`config.mk`:
```
export PLATFORM = ihp-sg13g2
export DESIGN_NAME = board_scan_attack_ctrl
export DESIGN_NICKNAME = d
export VERILOG_FILES = /design/src/rtl/board_scan_attack_ctrl.sv
export SDC_FILE = /design/constraint.sdc
export NUM_CORES = 1
export LEC_CHECK = 0
export BUFFER_PORTS_ARGS = -buffer_cell sg13g2_buf_2
export CORE_ASPECT_RATIO = 1.2
export CORE_MARGIN = 18
export CORE_UTILIZATION = 30
export CTS_CLUSTER_DIAMETER = 80
export CTS_CLUSTER_SIZE = 8
export DETAILED_ROUTE_END_ITERATION = 8
export GPL_TIMING_DRIVEN = 0
export PLACE_DENSITY = 0.53
export SLEW_MARGIN = 10
export SYNTH_ARGS = -nofsm -noshare
export SYNTH_HDL_FRONTEND = slang
export SYNTH_SLANG_ARGS = --single-unit
```
`constraint.sdc`:
```
create_clock -name clk -period 2.2 [get_ports clk]
set_input_delay 0.44 -clock clk [delete_from_list [all_inputs] [get_ports clk]]
set_output_delay 0.44 -clock clk [all_outputs]
set_load 0.01 [all_outputs]
```
`src/rtl/board_scan_attack_ctrl.sv`:
```
// Naval-battle board controller: ship/attack planes, debounced command execution and LED scan.
// Optional macro BLINK_HIT_EN makes hit cells blink in attack and review modes.
`timescale 1ns / 1ps

module board_scan_attack_ctrl #(
    parameter int ROWS       = 7,
    parameter int COLS       = 5,
    parameter int SCAN_DIV   = 16,
    parameter int DEB_CYCLES = 250000,
    localparam int RW        = $clog2(ROWS),
    localparam int CW        = $clog2(COLS),
    localparam int CNTW      = $clog2(ROWS * COLS + 1)
) (
    input  logic            clk,
    input  logic            clr,
    input  logic [1:0]      mode,
    input  logic [RW-1:0]   coord_row,
    input  logic [CW-1:0]   coord_col,
    input  logic            button_confirmation,
    output logic [COLS-1:0] m_col,
    output logic [ROWS-1:0] m_line,
    output logic [1:0]      result,
    output logic            result_valid,
    output logic [CNTW-1:0] ship_count,
    output logic [CNTW-1:0] hit_count,
    output logic            game_over
);

    localparam int DW = $clog2(DEB_CYCLES + 1);
    localparam logic [CNTW-1:0] MaxCnt = CNTW'(ROWS * COLS);

    typedef enum logic [1:0] {StWaitPress, StApply, StWaitRelease} state_e;

    // Button synchronizer and debouncer
    logic          sync0_q, sync1_q, deb_q, press_q;
    logic [DW-1:0] deb_cnt_q;

    always_ff @(posedge clk) begin
        if (!clr) begin
            sync0_q   <= 1'b0;
            sync1_q   <= 1'b0;
            deb_q     <= 1'b0;
            press_q   <= 1'b0;
            deb_cnt_q <= '0;
        end else begin
            sync0_q <= button_confirmation;
            sync1_q <= sync0_q;
            press_q <= 1'b0;
            if (sync1_q == deb_q) begin
                deb_cnt_q <= '0;
            end else if (deb_cnt_q == DW'(DEB_CYCLES - 1)) begin
                deb_q     <= sync1_q;
                press_q   <= sync1_q;
                deb_cnt_q <= '0;
            end else begin
                deb_cnt_q <= deb_cnt_q + 1'b1;
            end
        end
    end

    // Command FSM and board state
    state_e          state_q, state_d;
    logic [COLS-1:0] ship_q [ROWS];
    logic [COLS-1:0] ship_d [ROWS];
    logic [COLS-1:0] atk_q  [ROWS];
    logic [COLS-1:0] atk_d  [ROWS];
    logic [CNTW-1:0] ship_cnt_q, ship_cnt_d, hit_cnt_q, hit_cnt_d;
    logic [1:0]      result_q, result_d;
    logic            valid_q, valid_d;
    logic            in_range;

    always_comb begin
        state_d    = state_q;
        ship_d     = ship_q;
        atk_d      = atk_q;
        ship_cnt_d = ship_cnt_q;
        hit_cnt_d  = hit_cnt_q;
        result_d   = result_q;
        valid_d    = 1'b0;
        in_range   = (int'(coord_row) < ROWS) && (int'(coord_col) < COLS);
        unique case (state_q)
            StWaitPress: if (press_q) state_d = StApply;
            StApply: begin
                state_d = StWaitRelease;
                case (mode)
                    2'b00: begin
                        ship_d     = '{default: '0};
                        atk_d      = '{default: '0};
                        ship_cnt_d = '0;
                        hit_cnt_d  = '0;
                        result_d   = 2'b00;
                    end
                    2'b01: begin
                        valid_d = 1'b1;
                        if (!in_range) begin
                            result_d = 2'b11;
                        end else begin
                            result_d = 2'b00;
                            if (ship_q[coord_row][coord_col]) begin
                                ship_d[coord_row][coord_col] = 1'b0;
                                if (ship_cnt_q != '0) ship_cnt_d = ship_cnt_q - 1'b1;
                                // A removed ship cannot stay hit
                                if (atk_q[coord_row][coord_col]) begin
                                    atk_d[coord_row][coord_col] = 1'b0;
                                    if (hit_cnt_q != '0) hit_cnt_d = hit_cnt_q - 1'b1;
                                end
                            end else begin
                                ship_d[coord_row][coord_col] = 1'b1;
                                if (ship_cnt_q != MaxCnt) ship_cnt_d = ship_cnt_q + 1'b1;
                            end
                        end
                    end
                    2'b10: begin
                        valid_d = 1'b1;
                        if (!in_range) begin
                            result_d = 2'b11;
                        end else if (atk_q[coord_row][coord_col]) begin
                            result_d = 2'b10;
                        end else begin
                            atk_d[coord_row][coord_col] = 1'b1;
                            if (ship_q[coord_row][coord_col]) begin
                                result_d = 2'b01;
                                if (hit_cnt_q != MaxCnt) hit_cnt_d = hit_cnt_q + 1'b1;
                            end else begin
                                result_d = 2'b00;
                            end
                        end
                    end
                    default: begin
                        valid_d  = 1'b1;
                        result_d = 2'b11;
                    end
                endcase
            end
            StWaitRelease: if (!deb_q) state_d = StWaitPress;
            default: state_d = StWaitPress;
        endcase
    end

    always_ff @(posedge clk) begin
        if (!clr) begin
            state_q    <= StWaitPress;
            ship_q     <= '{default: '0};
            atk_q      <= '{default: '0};
            ship_cnt_q <= '0;
            hit_cnt_q  <= '0;
            result_q   <= 2'b00;
            valid_q    <= 1'b0;
        end else begin
            state_q    <= state_d;
            ship_q     <= ship_d;
            atk_q      <= atk_d;
            ship_cnt_q <= ship_cnt_d;
            hit_cnt_q  <= hit_cnt_d;
            result_q   <= result_d;
            valid_q    <= valid_d;
        end
    end

    // LED matrix scan
    logic [SCAN_DIV-1:0] presc_q;
    logic [CW-1:0]       col_q;
    logic [COLS-1:0]     col_oh;
    logic [ROWS-1:0]     line_bits;
    logic                blink_on;

`ifdef BLINK_HIT_EN
    logic [SCAN_DIV+5:0] blink_q;

    always_ff @(posedge clk) begin
        if (!clr) blink_q <= '0;
        else      blink_q <= blink_q + 1'b1;
    end

    assign blink_on = blink_q[SCAN_DIV+5];
`else
    assign blink_on = 1'b1;
`endif

    always_comb begin
        col_oh    = '0;
        line_bits = '0;
        for (int c = 0; c < COLS; c++) col_oh[c] = (int'(col_q) == c);
        for (int r = 0; r < ROWS; r++) begin
            case (mode)
                2'b00:   line_bits[r] = 1'b0;
                2'b01:   line_bits[r] = ship_q[r][col_q];
                2'b10:   line_bits[r] = atk_q[r][col_q];
                default: line_bits[r] = ship_q[r][col_q] | atk_q[r][col_q];
            endcase
            if (mode[1] && ship_q[r][col_q] && atk_q[r][col_q] && !blink_on) line_bits[r] = 1'b0;
        end
    end

    always_ff @(posedge clk) begin
        if (!clr) begin
            presc_q <= '0;
            col_q   <= '0;
            m_col   <= COLS'(1);
            m_line  <= '1;
        end else begin
            presc_q <= presc_q + 1'b1;
            if (&presc_q) col_q <= (int'(col_q) == COLS - 1) ? '0 : col_q + 1'b1;
            m_col  <= col_oh;
            m_line <= ~line_bits;
        end
    end

    assign result       = result_q;
    assign result_valid = valid_q;
    assign ship_count   = ship_cnt_q;
    assign hit_count    = hit_cnt_q;
    assign game_over    = (hit_cnt_q == ship_cnt_q) && (ship_cnt_q != '0);

endmodule

```
# Yosys cells after proc, flatten, opt, wreduce, memory -nomap -nowiden
# Index checks and enable logic that the tools add are counted.
[classes]
n_bitwise = 17
add_sub_neg = 7
order_cmp = 7
reduce_logical = 21
muxes = 82
n_eq_ne = 25
[op_table]
columns = ["cell", "count"]
rows = [
  ["2-to-1 mux 35 bit", 7],
  ["one-hot mux 35 bit (3 select lines)", 1],
  ["2-to-1 mux 6 bit", 12],
  ["AND 35 bit", 2],
  ["OR 35 bit", 2],
  ["one-hot mux 35 bit (2 select lines)", 1],
  ["binary-select mux 1 bit (select 3 bit)", 16],
  ["NOT 35 bit", 1],
  ["binary-select mux 5 bit (select 3 bit)", 2],
  ["2-to-1 mux 5 bit", 5],
  ["one-hot mux 1 bit (3 select lines)", 7],
  ["inequality test 2 bit (second input constant)", 10],
  ["2-to-1 mux 1 bit", 19],
  ["adder 18 x 1 -> 18 bit (second input constant)", 1],
  ["== test 18 bit (second input constant)", 1],
  ["one-hot mux 6 bit (3 select lines)", 1],
  ["adder 16 x 1 -> 16 bit (second input constant)", 1],
  ["AND reduction 16 bit", 1],
  ["demux 5 bit (select 3 bit)", 1],
  ["adder 6 x 1 -> 6 bit (second input constant)", 2],
  ["inequality test 6 bit (second input constant)", 2],
  ["one-hot mux 2 bit (3 select lines)", 2],
  ["one-hot mux 6 bit (2 select lines)", 1],
  ["nonzero test 6 bit", 2],
  ["other kinds (32)", 59],
]
[word_totals]
input_bits = 11
out_inout_bits = 28
reg_bits = 140
word_cells = 187

# Logic depth before layout (Yosys ltp)
# Gate-level depths: netlist (run 1).
[depth]
depth_word = 12
ltp_mapped = 15
ltp_nobuf = 9

# Least setup slack after synthesis (run 1)
# No wires, ideal clock.
[synth_timing]
path_kind = "input -> register"
start = "input port coord_row[0]"
end = "register hit_cnt_q[5] (netlist: hit_count[5])"
setup_time_ns = 0.126
slack_ns = 0.185
t_required_ns = 2.074
n_path_buf = 4
path_stages = 13
arrival_time_ns = 1.889
path_cell_list = "buf_8 > buf_8 > mux2_1 > a221oi_1 > nor2b_1 > a221oi_1 > and2_1 > a221oi_1 > buf_4 > or3_1 > buf_4 > or4_1 > a21oi_1"
[synth_via]
elab_chain_cells = 8
elab_cells_between_ends = 20
classes_between = "order compare: 1; eq/ne: 6; mux: 10; bitwise: 1; reduce/logical: 2"
[synth_rtl]
columns = ["element", "line_no", "rtl"]
rows = [
  ["from (decl)", "17", "input logic [RW-1:0] coord_row,"],
  ["NOT 3 -> 4 bit (implied by the code)", "n/a", ""],
  ["binary-select mux 5 bit (select 3 bit) (on tied branches)", "n/a", ""],
  ["2-to-1 mux 5 bit (on tied branches) (2 in a row)", "n/a", ""],
  ["binary-select mux 1 bit (select 3 bit) (on tied branches)", "n/a", ""],
  ["2-to-1 mux 1 bit (on tied branches)", "n/a", ""],
  ["inequality test 2 bit (no source line)", "n/a", ""],
  ["AND reduction 10 bit (no source line) *", "n/a", ""],
  ["to (signal assigned)", "154", "hit_cnt_q <= hit_cnt_d;"],
  ["to (decl)", "67", "logic [CNTW-1:0] ship_cnt_q, ship_cnt_d, hit_cnt_q, hit_cnt_d;"],
]
# Every way passes the cells marked *; elsewhere a longest branch is shown, timed or not. The select of a mux whose other input is x is not followed.
# A chain may end at the register's enable or synchronous reset.

# Worst setup path in the final report (run 1)
[layout_timing]
start = "input port coord_row[2]"
end = "register hit_cnt_q[4] (netlist: hit_count[4])"
# The elaborated chain is that of the path after synthesis.

==> results of run 1 <==
[sequential cells by signal, summed over array words and instances, names as in the netlist]
signal / count
state_q: 2
presc_q: 16
press_q: 1
sync0_q: 1
result_valid: 1
deb_cnt_q: 18
hit_count: 6
result: 2
col_q: 3
ship_count: 6
ship_q: 35
deb_q: 1
atk_q: 35
m_line: 7
sync1_q: 1
m_col: 5
[cell families (layout without fill, tap and decap cells)]
kind of cell | after synthesis | after routing | synth area share
flip-flops | 140 | 140 | 0.4344
AO/OA/AOI/OAI | 300 | 300 | 0.1801
multiplexers | 37 | 37 | 0.07033
other | 1 | 140 | 0.0004596
buffers and inverters | 130 | 308 | 0.07757
AND/OR/NAND/NOR | 357 | 357 | 0.2004
XOR/XNOR | 40 | 40 | 0.03677
[how the worst max path moves through the flow]
stage                      start                        end  slack [ps]  cells after the start
finish              coord_row[2]  hit_count[4]$_SDFFE_PN0P_         100                     16
global route        coord_row[0]     atk_q[17]$_SDFFE_PN0P_          -2                     18
CTS                 coord_row[2]     atk_q[19]$_SDFFE_PN0P_         0.8                     18
detailed placement  coord_row[2]     atk_q[19]$_SDFFE_PN0P_        -980                     17
global placement    coord_col[0]    ship_q[19]$_SDFFE_PN0P_        -400                     12
floorplan           coord_row[0]  hit_count[5]$_SDFFE_PN0P_         180                     13
[synthesized netlist by cell type (all sizes together) (20+ instances only)]
| master | n | share of area |
|---|---|---|
| o21ai | 166 | 0.095 |
| dfrbpq | 140 | 0.43 |
| buf | 106 | 0.069 |
| a21oi | 90 | 0.052 |
| nor2 | 75 | 0.034 |
| nand2 | 64 | 0.029 |
| and2 | 56 | 0.032 |
| nor3 | 55 | 0.033 |
| a22oi | 31 | 0.021 |
| inv | 24 | 0.0084 |
| mux4 | 22 | 0.053 |
| nand3 | 21 | 0.012 |
| xnor2 | 21 | 0.019 |
| nor2b | 20 | 0.012 |
[what timing repair did]
action	4_1_cts	5_1_grt
setup buffers	6	4
endpoints found under the setup margin	70	43
pin swaps	3	11
resized for setup	20	29
[report_power, final]
group          switching [mW]  internal [mW]
Sequential            0.00395           3.44
Combinational           0.208          0.117
Clock                   0.966           2.17
[stage by stage]
step	utilization	TNS (ps)	worst slack, ps	power (mW)	cells
2_1_floorplan	-	0	184.6	3.657	1144
3_3_place_gp	0.3281	-14910	-401.3	3.736	1176
3_5_place_dp	0.3387	-52810	-979.1	3.762	1252
4_1_cts	0.3712	0	0.8047	6.915	1319
5_1_grt	0.3747	-1.576	-1.576	7.104	1322
6_report	0.3747	0	98.84	6.905	1322
[worst max-delay path, delay by kind of cell]
kind            cells  cell delay, ps
mux                 1             170
compound gates      5             540
simple gates        3             540
buf+inv             7             660
[cell type report]
class                      instances  area (µm²)
tie                              140        1016
clock buffer                      49        1504
inverter                          24       132.5
buffer                           105        1119
sequential                       140        6875
timing repair buffer             118        1100
clock inverter                    12       65.32
fill                            3357       32570
multi-input combinational        734        7708
[routing by layer]
layer / up-vias / GRT usage
Metal4: 4 / 0.009907
Metal1: 4156 / -
Metal5: - / 0
Metal2: 3887 / 0.1975
Metal3: 372 / 0.1096
==> summary.md, run 1 <==
| Metric | Value |
|---|---|
| H-tree depth | 5 |
| Worst-margin pin slew | 389.4 ps |
| Post-Layout Inst Area | 19520 µm² |
| Post-CTS Hold Buffers | 0 |
| Io pins | 39 |
| Wire length on Metal3 | 16.61 mm |
| Top fanout value on the critical path | 8 |
| First-pass GRT wire length | 60.06 mm |
| RR Endpoint | atk_q[29]$_SDFFE_PN0P_ |
| Final hold viol count | 0 |
| Max-cap viol count | 0 |
| Hold Path Stages | 2 |
| Critical Path RT | 2440 ps |
| Antenna viol nets, final | 0 |
| Initial core utilization | 0.3031 |
| CP Cell Sequence | buf_16, buf_8, buf_8, buf_4, mux2_1, a22oi_1, o21ai_1, a22oi_1, and2_1, a221oi_1, buf_4, or3_1, buf_4, buf_1, or4_1, a21oi_1 |
| Worst setup SP type | primary input |
| Max incr delay on CP | 230 ps |
| Post-synthesis register bit count | 140 |
| CP max stage cell | or4_1 |
| Setup CP Type | primary input to flop |
| Min-delay src | button_confirmation |
| Via Count | 8419 |
| Num CTS Buffers | 49 |
| Fmax | 0.4759 GHz |
| Core area | 52090 µm² |
| Initial antenna violation count | 0 |
| Leading cell types in the layout, fill and taps excluded | o21ai_1 (166), buf_1 (144), tiehi (140) |
| Crit path DAT | 2340 ps |
| Number of port buffers | 32 |
| Metal2 wire length | 20.64 mm |
| Gp weighted congestion | 0.5342 |
| Sequential fraction of the synthesis area | 0.4344 |
| Run status | finished, violations left |
| ANT cells | 0 |
| DR pass1 iterations | 5 |
| Violated checks | max-fanout violations |
| Most frequent CP cell | buf_4 |
| Syn avg cell area | 15.71 µm² |
| Slew headroom | 0.8447 |
| Hold WS | 223.2 ps |
| FF-to-FF setup slack | 160 ps |
| Pwr/cell area | 353.7 nW/µm² |
| Wire length per cell | 30.84 µm |
| Worst IR Drop VDD | 7.335 mV |
| Final setup skew | 9.371 ps |
| Die Y | 287.3 µm |
| Top sig layer | Metal5 |
| Reg2reg path depth | 15 |
| P&R area growth vs syn | 23.61% |
| Chip width | 245.4 µm |
| Hold crit path type | primary input to flop |
| Layout cell share with drive strength beyond 1 | 0.1112 |
| Setup violations, final | 0 |
| Vias in the first global route | 8248 |
| DP HPWL | 31.72 mm |
| Static leakage | 2126 nW |
| FP Rows | 66 |
| Final Slew Violations | 0 |
| Reg clk slew, reported paths | 30 ps |
| Reg2reg start | ship_q[17]$_SDFFE_PN0P_ |
| GRT overflow | 0 |
| Drt total wl | 40.77 mm |
| Max-fanout violation count | 1 |
| Final min period | 2101 ps |
| Setup crit end kind | flop |
| Initial drt markers | 564 |
| Area after DPL | 17640 µm² |
| Most common cell after layout, fill and taps aside | o21ai_1 |
| Total Die Area | 70520 µm² |
| Yosys cell types | 37 |
| Post-Syn Instances | 1005 |
| Clk Latency, worst-skew pair | 380 ps |
| Top_reg_cell synth | dfrbpq_1 |
| Synth Cell Area | 15790 µm² |
| Yosys Warn Count | 1 |
| TritonCTS clock tree | built |
| Tapcell count | 0 |
| Pin count of the biggest net entering global routing | 17 |
| Total track usage | 0.07628 |
| Hold EP | sync0_q$_SDFF_PN0_ |
| # nets final | 1323 |
| Mean number of vias per cell | 6.368 |
| Clock sink count | 140 |
| Detailed-route DRC error count | 0 |
| Maximum clock path buffer count | 3 |
| Fin crit share | 0.9551 |
| Wire length on Metal4 | 3.474 mm |
| CTS Root Cell | buf_8 |
No activity file was read; power rests on OpenSTA's default activity.
==> run 2: changes to the inputs <==
CTS_BUF_LIST = sg13g2_buf_2 sg13g2_buf_4 sg13g2_buf_8   (was default)
PLACE_DENSITY = default   (was 0.53)
==> run 2 against run 1 <==
Compared with the run above:
- the flow still finishes with violations (max-fanout violations)
- combinational power fell by 3%
- design area is 2.2% lower
- global-route usage shrank 0.36 points
- largest cell class unchanged
- critical path depth up 1
- flip-flop and latch count unchanged
- largest power group unchanged
- maximum frequency shrank 1.7%
- wire length fell by 4.7%
- setup slack worse by 35 ps
- non-clock buffer count fell by 1
- critical endpoint is now ship_q[29]$_SDFFE_PN0P_
- critical path type unchanged
- count of clock-buffer cells in the layout unchanged
==> summary.md, run 2 (synthesis gave the netlist of run 1 again) <==
| Metric | Value |
|---|---|
| Final setup skew | 8.254 ps (-1.117 ps) |
| Post-Layout Inst Area | 19100 µm² (-2.2%) |
| Final min period | 2137 ps (+35.40 ps) |
| Die Y | 287.3 µm (unchanged) |
| Setup CP Type | primary input to flop |
| Initial drt markers | 816 (+45%) |
| First-pass GRT wire length | 58.21 mm (-3.1%) |
| Clock sink count | 140 (unchanged) |
| Run status | finished, violations left |
| Detailed-route DRC error count | 0 (unchanged) |
| Max-fanout violation count | 1 (unchanged) |
| Num CTS Buffers | 49 (unchanged) |
| Crit path DAT | 2320 ps (-20 ps) |
| Worst setup SP type | primary input |
| Initial core utilization | 0.3031 (unchanged) |
| Fin crit share | 0.9712 (+0.01609) |
| FP Rows | 66 (unchanged) |
| Pre-CTS setup slack | -888.7 ps (+90.33 ps) |
| Number of port buffers | 32 (unchanged) |
| Static leakage | 2147 nW (+1.0%) |
| Worst IR Drop VDD | 4.648 mV (-37%) |
| Mean number of vias per cell | 6.572 (+3.2%) |
| TritonCTS clock tree | built |
| Hold crit path type | flop to flop |
| Drt total wl | 38.85 mm (-4.7%) |
| Pin count of the biggest net entering global routing | 17 (unchanged) |
| # nets final | 1322 (-0.076%) |
| H-tree depth | 5 (unchanged) |
| Area of the multi-input gates | 7713 µm² (about the same) |
| FF-to-FF setup slack | 170 ps (about the same) |
| Setup violations, final | 0 (unchanged) |
| Reg clk slew, reported paths | 20 ps (about the same) |
| Critical Path RT | 2380 ps (-60 ps) |
| Clk Latency, worst-skew pair | 310 ps (-70 ps) |
| Leading cell types in the layout, fill and taps excluded | o21ai_1 (166), buf_1 (144), dfrbpq_1 (140), tiehi (140), a21oi_1 (88) |
| P&R area growth vs syn | 20.94% |
| Worst-margin pin slew | 394.4 ps (+5.060 ps) |
| CTS Root Cell | buf_8 |
| Placed cell count | 1252 (unchanged) |
| Non-Filler Instances | 1321 (-0.076%) |
| Slew headroom | 0.8427 (-0.002019) |
| Final Slew Violations | 0 (unchanged) |
| Top fanout value on the critical path | 8 (unchanged) |
| GRT overflow | 0 (unchanged) |
| Io pins | 39 (unchanged) |
| Wire length per cell | 29.41 µm (-4.6%) |
| Antenna viol nets, final | 0 (unchanged) |
| Pwr/cell area | 327.2 nW/µm² (-7.5%) |
| Most common cell after layout, fill and taps aside | o21ai_1 |
| DR pass1 iterations | 5 (unchanged) |
| Initial antenna violation count | 0 (unchanged) |
| Post-route setup slack | 63.43 ps (-35.40 ps) |
| Gp weighted congestion | 0.5311 (-0.58%) |
| ANT cells | 0 (unchanged) |
| DP HPWL | 30.50 mm (-3.8%) |
| Setup crit end kind | flop |
| Violated checks | max-fanout violations |
| Fmax | 0.4680 GHz (-1.7%) |
| Area after DPL | 17640 µm² (unchanged) |
| Biggest regs | atk_q x35, ship_q x35, deb_cnt_q x18 |
| Vias in the first global route | 8093 (-1.9%) |
| Total Die Area | 70520 µm² (unchanged) |
| Max-cap viol count | 0 (unchanged) |
| Tapcell count | 0 (unchanged) |
| Final hold viol count | 0 (unchanged) |
| Via Count | 8681 (+3.1%) |
| Layout cell share with drive strength beyond 1 | 0.1045 (-0.006729) |
| Register area | 6858 µm² (-0.24%) |
| Core area | 52090 µm² (unchanged) |
| Number of fillers in the final layout | 3332 (-0.74%) |
| Chip width | 245.4 µm (unchanged) |
| Total track usage | 0.07266 (-0.003623) |
| Maximum clock path buffer count | 3 (unchanged) |
| Hold WS | 258.8 ps (+35.57 ps) |
-- run 2: changes by cell type in the layout (fill, tap and decap cells not counted), moves of 2 or more --
cell and change:
dfrbpq_1 +9, buf_4 -2, buf_16 -18, dfrbpq_2 -9
buf_8 +18
-- run 2: layout make-up --
type / count / area share
plain buffers: 105 / 0.05701
clock buffers: 49 / 0.06052
clock inverters: 12 / 0.003420
inverters: 24 / 0.006936
multi-input cells: 734 / 0.4039
flip-flops and latches: 140 / 0.3591
tie cells: 140 / 0.05321
repair buffers: 117 / 0.05587
-- run 2: final timing paths --
check	cells after the start	from	endpoint
worst max-delay path	17	coord_row[0]	ship_q[29]$_SDFFE_PN0P_
worst min-delay path	1	sync0_q$_SDFF_PN0_	sync1_q$_SDFF_PN0_
worst max register to register	14	ship_q[28]$_SDFFE_PN0P_	ship_q[29]$_SDFFE_PN0P_
worst min register to register	1	sync0_q$_SDFF_PN0_	sync1_q$_SDFF_PN0_
-- run 2: critical path, stage by stage --
cell	delay, ps
buf_8	70
buf_8	80
buf_8	90
nor2b_2	100
a22oi_1	110
o21ai_1	70
a221oi_1	140
buf_2	140
and3_1	130
nand3_1	80
buf_4	110
buf_1	120
buf_2	160
buf_2	120
buf_2	140
o21ai_1	110
and2_1	110
-- run 2: through the flow --
stage	setup TNS [ps]	power, mW	util
floorplan	0	3.657	-
global placement	-13210	3.729	0.3281
detailed placement	-46890	3.756	0.3387
CTS	0	6.249	0.3645
global route	-12.67	6.418	0.3666
finish	0	6.248	0.3666
-- run 2: what timing repair did --
action,in CTS,in global routing
pin swaps,5,9
hold buffers,0,0
endpoints found under the setup margin,72,43
gates cloned,0,0
setup buffers,7,2
resized for setup,19,18
-- run 2: layer usage --
| metal | routed length, µm | part of all wire | global-route usage | vias up |
|---|---|---|---|---|
| Metal2 | 19220 | 0.49 | 0.1931 | 3985 |
| Metal4 | 4392 | 0.11 | 0.01003 | 17 |
| Metal5 | 83 | 0.0021 | 0 | - |
| Metal3 | 15150 | 0.39 | 0.1002 | 526 |
| Metal1 | - | - | - | 4153 |
-- run 2: where the power goes --
part	switching, mW	internal (mW)	total [mW]
combinational	0.203	0.110	0.314
clock	0.851	1.64	2.50
sequential	0.00379	3.43	3.44
==> run 3: changes to the inputs <==
CORE_UTILIZATION = 45   (was 30)
==> run 3 against run 2 <==
Compared with the run above:
- register-to-register slack worse by 20 ps
- setup slack worse by 7.0 ps
- the run still ends with max-fanout violations unresolved
- combinational power is 4% higher
- critical path depth is 2 lower
- global-route usage up 3.0 points
- clock skew increased by 6.5 ps
- clock power hardly changed
- die area decreased by 29%
==> summary.md, run 3 (synthesis gave the netlist of run 1 again) <==
| Metric | Value |
|---|---|
| Run status | finished, violations left |
| Violated checks | max-fanout violations |
| Io pins | 39 (unchanged) |
| Worst-margin pin slew | 455.2 ps (+60.74 ps) |
| H-tree depth | 5 (unchanged) |
| Most frequent CP cell | buf_1 |
| Pre-CTS setup slack | -950.6 ps (-61.84 ps) |
| CTS Root Cell | buf_8 |
| Critical Path RT | 2400 ps (+20 ps) |
| Total Die Area | 49930 µm² (-29%) |
| Slew headroom | 0.8185 (-0.02423) |
| TritonCTS clock tree | built |
| ANT cells | 0 (unchanged) |
| CP delay by family, top | buffers and inverters |
| Top fanout value on the critical path | 8 (unchanged) |
| Crit path DAT | 2340 ps (+20 ps) |
| Number of port buffers | 32 (unchanged) |
| Post-Layout Inst Area | 19270 µm² (+0.88%) |
| Clock sink count | 140 (unchanged) |
| Mean number of vias per cell | 6.372 (-3.0%) |
| Antenna viol nets, final | 0 (unchanged) |
| Setup TNS Final | 0 ps (unchanged) |
| DP HPWL | 29.77 mm (-2.4%) |
| Drt total wl | 38.27 mm (-1.5%) |
| Worst setup SP type | primary input |
| Final min period | 2144 ps (+6.959 ps) |
| Area after DPL | 17640 µm² (unchanged) |
| Die Y | 241.2 µm (-16%) |
| Detailed-route DRC error count | 0 (unchanged) |
| Maximum clock path buffer count | 3 (unchanged) |
| Metal2 wire length | 18.72 mm (-2.6%) |
| Core area | 34780 µm² (-33%) |
| Leading cell types in the layout, fill and taps excluded | o21ai_1 (166), buf_1 (142), dfrbpq_1 (140), tiehi (140), a21oi_1 (85) |
| Hold crit path type | flop to flop |
| Wire length on Metal3 | 16.05 mm (+5.9%) |
| Final hold viol count | 0 (unchanged) |
| Initial antenna violation count | 0 (unchanged) |
| Max-fanout violation count | 1 (unchanged) |
| Final Util | 0.5539 (+0.1873) |
| Num CTS Buffers | 49 (unchanged) |
| Fmax | 0.4665 GHz (-0.32%) |
| Reg clk slew, reported paths | 30 ps (about the same) |
| Setup violations, final | 0 (unchanged) |
| Setup CP Type | primary input to flop |
| Fin crit share | 0.9743 (+0.003163) |
| Clk Latency, worst-skew pair | 310 ps (about the same) |
| Wire length per cell | 28.97 µm (-1.5%) |
| Initial drt markers | 732 (-10%) |
| Max-cap viol count | 0 (unchanged) |
| Final setup skew | 14.73 ps (+6.478 ps) |
| # nets final | 1322 (unchanged) |
| Layout cell share with drive strength beyond 1 | 0.1083 (+0.003785) |
| Worst IR Drop VDD | 8.765 mV (+89%) |
| RSZ-0062 raised after global routing | true |
| Crit path buffers/inverters | 9 (unchanged) |
| Biggest regs | atk_q x35, ship_q x35, deb_cnt_q x18 |
| CP max stage cell | a21o_1 |
| Setup crit end kind | flop |
| Tapcell count | 0 (unchanged) |
| Total track usage | 0.1024 (+0.02971) |
| Gp weighted congestion | 0.5506 (+3.7%) |
| CP Cell Sequence | buf_16, buf_8, buf_4, buf_8, nand3_1, o21ai_1, a21o_1, buf_1, buf_1, buf_2, buf_1, buf_1, o21ai_1, o21ai_1, and2_1 |
| P&R area growth vs syn | 22.00% |
| Vias in the first global route | 8029 (-0.79%) |
| Pwr Total | 6.271 mW (+0.36%) |
| Initial core utilization | 0.4540 (+0.1509) |
| GRT overflow | 0 (unchanged) |
| Post-CTS Hold Buffers | 0 (unchanged) |
| First-pass GRT wire length | 57.81 mm (-0.69%) |
| Pwr/cell area | 325.5 nW/µm² (-0.52%) |
| Final Slew Violations | 0 (unchanged) |
| Via Count | 8418 (-3.0%) |
| Chip width | 207.0 µm (-16%) |
| Wire length on Metal4 | 3.487 mm (-21%) |
| FP Rows | 54 (-18%) |
| Post-route setup slack | 56.48 ps (-6.959 ps) |
| Static leakage | 1067 nW (-50%) |
| Max incr delay on CP | 210 ps (+50 ps) |
| Pin count of the biggest net entering global routing | 17 (unchanged) |
| Most common cell after layout, fill and taps aside | o21ai_1 |
| DR pass1 iterations | 5 (unchanged) |
==> run 3: cell count changes in the layout (fill, tap and decap cells not counted), moves of 2 or more <==
| cell | change |
|---|---|
| a21oi_2 | +3 |
| buf_1 | -2 |
| buf_2 | -2 |
| buf_16 | +4 |
| a21oi_1 | -3 |
==> run 3: stage by stage <==
step           instances  hold WS, ps
6_report            1321        259.0
3_5_place_dp        1252        253.7
4_1_cts             1321        261.5
5_1_grt             1321        264.7
3_3_place_gp        1176        250.4
2_1_floorplan       1144        245.8
==> run 3: layer usage <==
layer	vias to the layer above	share of wire	global-route usage
Metal1	4155	-	-
Metal2	3803	0.49	0.2605
Metal3	458	0.42	0.1515
Metal4	2	0.091	0.009320
Metal5	-	0.00031	0
==> run 3: what timing repair did <==
item,4_1_cts,5_1_grt
setup buffers,8,1
gates resized for setup,25,29
setup endpoints to repair,72,43
pin swaps,4,14
==> run 3: worst register-to-register path: cells and delay by family, from the launching register on <==
family	cells	stage delay, ps
AOI/OAI and AO/OA	5	670
buffers and inverters	7	710
DFF	1	230
muxes	1	150
and+or+nand+nor	3	180
==> run 3: area by class of cell <==
cell class / count / area, µm²
Multi-Input combinational cell: 734 / 7733
Timing Repair Buffer: 117 / 1183
Inverter: 24 / 132.5
Tie cell: 140 / 1016
Sequential cell: 140 / 6858
Clock inverter: 12 / 65.32
Buffer: 105 / 1121
Fill cell: 1960 / 15520
Clock buffer: 49 / 1156
==> run 3: path summary, 6_finish.rpt <==
| kind | cells past startpoint | slack, ps | from | to |
|---|---|---|---|---|
| max | 15 | 60 | coord_row[2] | ship_q[5]$_SDFFE_PN0P_ |
| min | 2 | 260 | press_q$_SDFF_PP0_ | state_q[0]$_SDFFE_PN0P_ |
| max reg2reg | 16 | 150 | ship_q[28]$_SDFFE_PN0P_ | atk_q[32]$_SDFFE_PN0P_ |
| min reg2reg | 2 | 260 | press_q$_SDFF_PP0_ | state_q[0]$_SDFFE_PN0P_ |
==> run 3: power breakdown <==
part / total [mW] / switching, mW / internal [mW]
clock: 2.51 / 0.861 / 1.64
combinational: 0.326 / 0.205 / 0.121
sequential: 3.44 / 0.00398 / 3.43
total: 6.27 / 1.07 / 5.20
